[config.mk]
export PLATFORM = ihp-sg13g2
export DESIGN_NAME = io_bus_arbiter
export DESIGN_NICKNAME = d
export VERILOG_FILES = /design/src/rtl/io_bus_arbiter_pkg.sv /design/src/rtl/io_bus_arbiter.sv
export SDC_FILE = /design/constraint.sdc
export NUM_CORES = 1
export LEC_CHECK = 0
export ABC_AREA = 1
export BUFFER_PORTS_ARGS = -buffer_cell sg13g2_buf_4
export CORE_UTILIZATION = 30
export DETAILED_ROUTE_END_ITERATION = 6
export PLACE_DENSITY_LB_ADDON = 0.25
export SETUP_SLACK_MARGIN = 0.1
export SYNTH_ARGS = -nofsm -noshare
export SYNTH_HDL_FRONTEND = slang
export SYNTH_SLANG_ARGS = --single-unit
[constraint.sdc]
create_clock -name clk -period 1.5 [get_ports clk]
set_clock_uncertainty 0.05 [all_clocks]
set_input_delay 0.3 -clock clk [delete_from_list [all_inputs] [get_ports clk]]
set_output_delay 0.3 -clock clk [all_outputs]
set_load 0.01 [all_outputs]
[src/rtl/io_bus_arbiter_pkg.sv]
// io_bus_arbiter_pkg: shared widths, FSM encoding and round-robin picker for the I/O bus arbiter.
package io_bus_arbiter_pkg;
  localparam int IO_ADDR_WIDTH = 32;
  localparam int IO_DATA_WIDTH = 32;
  localparam int IOARB_TIMEOUT = 16;
  typedef enum logic [1:0] {
    IOARB_IDLE   = 2'd0,
    IOARB_ACCESS = 2'd1,
    IOARB_RESP   = 2'd2
  } ioarb_state_e;
  // Contested requests go to whoever was not served last.
  function automatic logic rr_pick(input logic [1:0] req, input logic last_gnt);
    return (&req) ? ~last_gnt : req[1];
  endfunction
endpackage

[src/rtl/io_bus_arbiter.sv]
// io_bus_arbiter: two-way round-robin sequencer for the peripheral I/O bus, one
// transaction at a time with a bounded ready timeout.
module io_bus_arbiter
  import io_bus_arbiter_pkg::*;
#(
  parameter int ADDR_WIDTH     = IO_ADDR_WIDTH,
  parameter int DATA_WIDTH     = IO_DATA_WIDTH,
  parameter int TIMEOUT_CYCLES = IOARB_TIMEOUT
) (
  input  logic                  clk,
  input  logic                  rst_n,
  input  logic [1:0]            req,
  input  logic [1:0]            we,
  input  logic [ADDR_WIDTH-1:0] addr0,
  input  logic [ADDR_WIDTH-1:0] addr1,
  input  logic [DATA_WIDTH-1:0] wdata0,
  input  logic [DATA_WIDTH-1:0] wdata1,
  output logic [1:0]            done,
  output logic                  err,
  output logic [DATA_WIDTH-1:0] rdata,
  output logic                  bus_read,
  output logic                  bus_write,
  output logic [ADDR_WIDTH-1:0] bus_addr,
  output logic [DATA_WIDTH-1:0] bus_wdata,
  input  logic [DATA_WIDTH-1:0] bus_rdata,
  input  logic                  bus_ready
);
  localparam int CW = (TIMEOUT_CYCLES > 1) ? $clog2(TIMEOUT_CYCLES) : 1;
  localparam logic [CW-1:0] CNT_MAX = CW'(TIMEOUT_CYCLES - 1);
  ioarb_state_e          state_q;
  logic [CW-1:0]         cnt_q;
  logic                  gnt_q, last_gnt_q, we_q, err_q, rd_q, wr_q, gnt_d;
  logic [1:0]            done_q;
  logic [ADDR_WIDTH-1:0] addr_q;
  logic [DATA_WIDTH-1:0] wdata_q, rdata_q;
  assign gnt_d     = rr_pick(req, last_gnt_q);
  assign done      = done_q;
  assign err       = err_q;
  assign rdata     = rdata_q;
  assign bus_read  = rd_q;
  assign bus_write = wr_q;
  assign bus_addr  = addr_q;
  assign bus_wdata = wdata_q;
  always_ff @(posedge clk or negedge rst_n) begin
    if (!rst_n) begin
      state_q    <= IOARB_IDLE;
      cnt_q      <= '0;
      gnt_q      <= 1'b0;
      last_gnt_q <= 1'b1;
      we_q       <= 1'b0;
      err_q      <= 1'b0;
      rd_q       <= 1'b0;
      wr_q       <= 1'b0;
      done_q     <= 2'b00;
      addr_q     <= '0;
      wdata_q    <= '0;
      rdata_q    <= '0;
    end else begin
      case (state_q)
        IOARB_IDLE: if (|req) begin
          gnt_q   <= gnt_d;
          we_q    <= we[gnt_d];
          addr_q  <= gnt_d ? addr1 : addr0;
          wdata_q <= gnt_d ? wdata1 : wdata0;
          rd_q    <= ~we[gnt_d];
          wr_q    <= we[gnt_d];
          cnt_q   <= '0;
          state_q <= IOARB_ACCESS;
        end
        IOARB_ACCESS: if (bus_ready || cnt_q == CNT_MAX) begin
          // Ready on the final count still counts as success.
          err_q   <= ~bus_ready;
          rdata_q <= !bus_ready ? '0 : we_q ? rdata_q : bus_rdata;
          rd_q    <= 1'b0;
          wr_q    <= 1'b0;
          done_q  <= {gnt_q, ~gnt_q};
          state_q <= IOARB_RESP;
        end else begin
          cnt_q <= cnt_q + CW'(1);
        end
        IOARB_RESP: begin
          done_q     <= 2'b00;
          last_gnt_q <= gnt_q;
          state_q    <= IOARB_IDLE;
        end
        default: state_q <= IOARB_IDLE;
      endcase
    end
  end
endmodule

=== After elaboration in Yosys (flattened, before gate mapping) ===
Index checks and enable logic that the tools add are counted.

* Bits in writable memories: 0
* Logic and storage cells: 58
* Memories: 0
* Bits in read-only memories: 0
* Bits in latches: 0
* Flip-flop bits (word level): 110
* Output and inout port bits: 101

* Eq/ne operators: 7
* Shift-type cells: 0
* $lt $le $gt $ge: 1
* Reductions and logical operators: 13
* $mul: 0
* Mux-type cells: 20
* Add/sub/neg operators: 1
* Bitwise logic cells: 4
* Divide/modulo/power cells: 0

{| class="wikitable"
|+ Operators by type and width
! operator !! count
|-
| two-way mux 32 bit || 4
|-
| AND reduction 2 bit || 5
|-
| AND reduction 3 bit || 3
|-
| two-way mux 4 bit || 2
|-
| != test 2 bit, second input constant || 4
|-
| one-hot mux 2 bit (2 select lines) || 2
|-
| one-hot mux 4 bit (2 select lines) || 1
|-
| two-way mux 1 bit || 6
|-
| two-way mux 2 bit || 3
|-
| adder 4 x 1 -> 4 bit, second input constant || 1
|-
| equality test 4 bit, second input constant || 1
|-
| inverter 1 bit || 4
|-
| one-hot mux 1 bit (2 select lines) || 2
|-
| nonzero test 2 bit || 2
|-
| equality test 2 x 1 -> 1 bit, second input constant || 1
|-
| equality test 2 bit, second input constant || 1
|-
| logical NOT 2 bit || 1
|-
| less-than comparator 1 x 2 -> 1 bit, second input constant || 1
|-
| OR reduction 2 bit || 1
|-
| logical OR 1 bit || 1
|}

=== Depth between registers and ports, before layout ===
* Word-level depth: 7
* Gate-level depth with buffers: 9
* Gate-level depth less buffers: 7

=== Least setup slack after synthesis ===
OpenSTA, ideal clock, no wires.

* Path kind: input port to flip-flop
* Start point: in req[0]
* End point: reg addr_q[10] (netlist: bus_addr[10])
* Path slack: 0.442 ns
* Stages: 7
* Arrival: 0.881 ns
* Cells stage by stage: nand2_1 -> nand2_1 -> buf_1 -> buf_2 -> buf_1 -> a21oi_1 -> a22oi_1

* Longest elaborated chain between the ends: 3

{| class="wikitable"
|+ Ends and longest elaborated chain
! what !! line !! text
|-
| start, declared || io_bus_arbiter.sv:12 || <nowiki>input logic [1:0] req,</nowiki>
|-
| AND reduction 2 bit || io_bus_arbiter_pkg.sv:13 || <nowiki>return (&req) ? ~last_gnt : req[1];</nowiki>
|-
| two-way mux 1 bit || io_bus_arbiter_pkg.sv:13 ||
|-
| two-way mux 32 bit || io_bus_arbiter.sv:63 || <nowiki>addr_q <= gnt_d ? addr1 : addr0;</nowiki>
|-
| end signal, assigned || io_bus_arbiter.sv:63 ||
|-
| end, declared || io_bus_arbiter.sv:34 || <nowiki>logic [ADDR_WIDTH-1:0] addr_q;</nowiki>
|}

Parallel ways exist; a longest one is shown, timed or not.
A chain may end at the register's enable or synchronous reset.

=== Worst setup path after layout ===
* Start point: reg cnt_q[0]
* End point: reg rdata_q[4] (netlist: rdata[4])

* Longest elaborated chain between the ends: 3

{| class="wikitable"
|+ Ends and longest elaborated chain
! what !! line !! text
|-
| start, declared || io_bus_arbiter.sv:31 || <nowiki>logic [CW-1:0] cnt_q;</nowiki>
|-
| start signal, assigned || io_bus_arbiter.sv:79 || <nowiki>cnt_q <= cnt_q + CW'(1);</nowiki>
|-
| equality test 4 bit || io_bus_arbiter.sv:70 || <nowiki>IOARB_ACCESS: if (bus_ready || cnt_q == CNT_MAX) begin</nowiki>
|-
| logical OR 1 bit || io_bus_arbiter.sv:70 ||
|-
| AND reduction 3 bit (no source line) || - ||
|-
| end signal, assigned || io_bus_arbiter.sv:73 || <nowiki>rdata_q <= !bus_ready ? '0 : we_q ? rdata_q : bus_rdata;</nowiki>
|-
| end, declared || io_bus_arbiter.sv:35 || <nowiki>logic [DATA_WIDTH-1:0] wdata_q, rdata_q;</nowiki>
|}

No other way between the ends.

==> key figures <==
Yosys
  – Synth cell types: 20
  – Syn Area/Cell: roughly 16 um^2
  – Post-synth top flop: dfrbpq_1
  – Largest family of logic cells by synthesized area: simple AND/OR/NAND/NOR gates
  – Yosys top cell area share: between 50% and 60%
  – Netlist Area Pre-Place: 9419 um^2
  – Top post-synthesis cells by area: dfrbpq_1 57%, a22oi_1 7.4%, nand2_2 7.3%
  – Post-synthesis mux area share: 0%
  – Warnings from Yosys: 1
  – Net count after synthesis: 739
  – Compound-Gate Fraction of Synth Area: 14.41%
  – Simple-Gate Fraction of Synth Area: roughly a fifth
  – Top cells by count, synth: 110 x dfrbpq_1, 88 x nand2_1, 73 x inv_1
  – Largest area contributor in the synthesized netlist: dfrbpq_1
  – Most common cell in the netlist: dfrbpq_1
  – Sequential area share after synthesis: about 57%
  – Synthesized instance count: about 570
  – FF+latch count, synth: 110
  – Xor-xnor portion of the synthesized cell area: 0%

Worst setup path
  – WS Path Type: flop to flop
  – Crit path depth: 9
  – Arrival time of the worst setup path: approximately 1.4 ns
  – Worst-path cell chain: nand2_2 > nor2b_2 > nand3_1 > nand2_2 > nand2_2 > buf_4 > buf_1 > nand2_2 > nand2_2
  – Top cell by count, worst path: nand2_2
  – CP endpoint: rdata[4]$_DFFE_PN0P_
  – CP required: about 1.6 ns
  – Reg2Reg Launch Point: cnt_q[0]$_DFFE_PN0P_
  – Worst path top cell family by delay: simple AND/OR/NAND/NOR gates
  – R2R Path End: rdata[4]$_DFFE_PN0P_
  – Crit-path max FO: 8
  – Worst path bufs/invs: 2
  – CP Capture Type: flop
  – Cell count of the worst reg-to-reg path: 9
  – R2R Setup Slk: approximately 0.26 ns
  – Worst Setup SP: cnt_q[0]$_DFFE_PN0P_
  – Max incr delay on CP: ~0.23 ns
  – CP max stage cell: dfrbpq_1
  – Crit path launch type: flop

Timing
  – Fin. Hold Viols: 0
  – Max_slew headroom: around 90%
  – Setup TNS: 0 ns
  – Final period utilization: roughly 82%
  – FMAX: 809.5 MHz
  – RSZ-0062 raised after global routing: false
  – Worst-Margin Slew: about 0.24 ns
  – Fin Hold WS: around 0.12 ns
  – Max-fanout violation count: 1
  – # setup viols final: 0
  – Min cycle time layout: approximately 1.2 ns
  – Max Slew Vio Count: 0

Routing
  – Initial DRC count: slightly below 200
  – WL final: approximately 26000 um
  – Final ANT Viol Nets: 0
  – DR WL/cell: 28.27 um
  – Routed wl Metal4: approximately 150 um
  – Vias: 4916
  – Drt pass-1 iters: 4
  – Metal2 wire length: roughly 12000 um
  – Routed wl Metal3: about 14000 um
  – Vias per Instance: 5.367
  – # DRC: 0

Final layout
  – Synth-to-Final Area Change: 54.09%
  – Final net count: ~1.1k
  – Antenna cell count: 0
  – Fraction of layout cells with a size suffix above 1: 40.28%

Pwr
  – Pwr/cell area: approximately 900 nW/um^2
  – Worst IR Drop VDD: about 0.016 V
  – Leakage Power: 1136 nW

Floorplan
  – Row count: between 40 and 50
  – Top Ports: roughly 270
  – Die X: roughly 210 um
  – Core area: 30710 um^2
  – Tapcells: 0
  – Die area: approximately 45000 um^2
  – Die height: ~210 um
  – Starting Density: 30.67%

CTS
  – CTS Buf Count: 17
  – Sink Count: 110
  – Later-pin clock latency in the skew report: ~0.3 ns
  – Buffer depth of the longest clock path: 2
  – CTS tree: built
  – Root Driver: buf_8
  – CTS clk-pin slew, worst paths: around 0.030 ns
  – H-Tree Depth: 4

Global route
  – Metal2 usage in global routing: about 17%
  – Largest net degree at the start of global routing: 17
  – Initial antenna violation count: 0
  – Global route overflow: 0
  – Grt peak-use layer: Metal2
  – Metal3 Use GR: around 15%
  – GR Util Metal4: 0%
  – Tot GR Track Use: under 10%
  – First-pass GRT wire length: between 30000 and 40000 um
  – Vias in the first global route: 5510

Hold path
  – Hold Path Class: primary input to flop
  – Hold Path Origin: wdata1[20]
  – Hold path depth: 3

Placed design
  – Detailed Place HPWL: 21960 um
  – Gpl congestion: 0.6214
  – IO Port Bufs: between 200 and 300

Job
  – Max_cap viols: 0

Status
  – Failing checks: max-fanout violations
  – Status: finished, violations left
## cell usage in the layout (no fill, tap or decap)
cell and n:
nand2_2 63, nor2b_1 2, a22oi_1 64, nand2_1 88, inv_1 75, buf_2 10, buf_1 84, a21oi_1 68
dfrbpq_1 110, buf_16 16, buf_4 274, inv_2 1, nor2b_2 1, o21ai_1 5, nand3_1 9, nor3_1 3
buf_8 3, nand2b_1 1, nor2_1 6, nand4_1 32, nor2_2 1
## final cells by class
class / instances / area (um^2)
Timing Repair Buffer: 370 / 4725
Clock inverter: 2 / 10.89
Clock buffer: 17 / 749.3
Multi-Input combinational cell: 343 / 3235
Sequential cell: 110 / 5389
Inverter: 74 / 404.6
Fill cell: 1809 / 16200
## worst min-delay path: stages
cell and delay, ns:
buf_4 0.06, nand2_1 0.03, a22oi_1 0.05
## worst min-delay path by stage
| stage | end | slack [ns] |
|---|---|---|
| 6_report | bus_wdata[20]$_DFFE_PN0P_ | 0.12 |
| 5_1_grt | bus_wdata[15]$_DFFE_PN0P_ | 0.07 |
| 4_1_cts | bus_wdata[20]$_DFFE_PN0P_ | 0.08 |
| 3_5_place_dp | rdata[0]$_DFFE_PN0P_ | 0.23 |
| 3_3_place_gp | rdata[22]$_DFFE_PN0P_ | 0.23 |
| 2_1_floorplan | last_gnt_q$_DFFE_PN1P_ | 0.22 |
## kinds of logic (layout without fill, tap and decap cells)
group,count (synthesis),count (layout)
simple gates,206,206
buf+inv,119,463
compound gates,137,137
flops,110,110
## layer usage
layer	vias up	part of all wire (%)
Metal1	2692	-
Metal2	2193	47
Metal3	27	52
Metal4	4	0.59
Metal5	-	0.042
## repair_timing
item | CTS | global route
gates resized for setup | 0 | 1
endpoints found under the setup margin | 0 | 17
setup buffers | 0 | 5
hold endpoints to repair | 0 | 0
hold buffers | 0 | 0
## registers in the layout, summed over array words and instances, names as in the netlist
signal / count
bus_addr: 32
bus_read: 1
bus_wdata: 32
bus_write: 1
cnt_q: 4
done: 2
err: 1
gnt_q: 1
last_gnt_q: 1
rdata: 32
state_q: 2
we_q: 1
## metrics by stage
step / area [um^2] / setup WS [ns] / util, % / total power, W / std cells
detailed placement: 13720 / 0.1554 / 44.65 / 0.01050 / 892
global placement: 13720 / 0.1662 / 44.65 / 0.01046 / 892
CTS: 14480 / 0.2011 / 47.13 / 0.01297 / 911
global route: 14510 / 0.1246 / 47.25 / 0.01354 / 916
finish: 14510 / 0.2646 / 47.25 / 0.01284 / 916
floorplan: 9419 / 0.4415 / - / 0.007991 / 572
## power breakdown
group          total [W]  internal [W]  switching, W
clock            0.00243       0.00160      0.000832
sequential       0.00622       0.00573      0.000493
combinational    0.00418       0.00217       0.00201
total             0.0128       0.00950       0.00333
No activity file was read; power rests on OpenSTA's default activity.
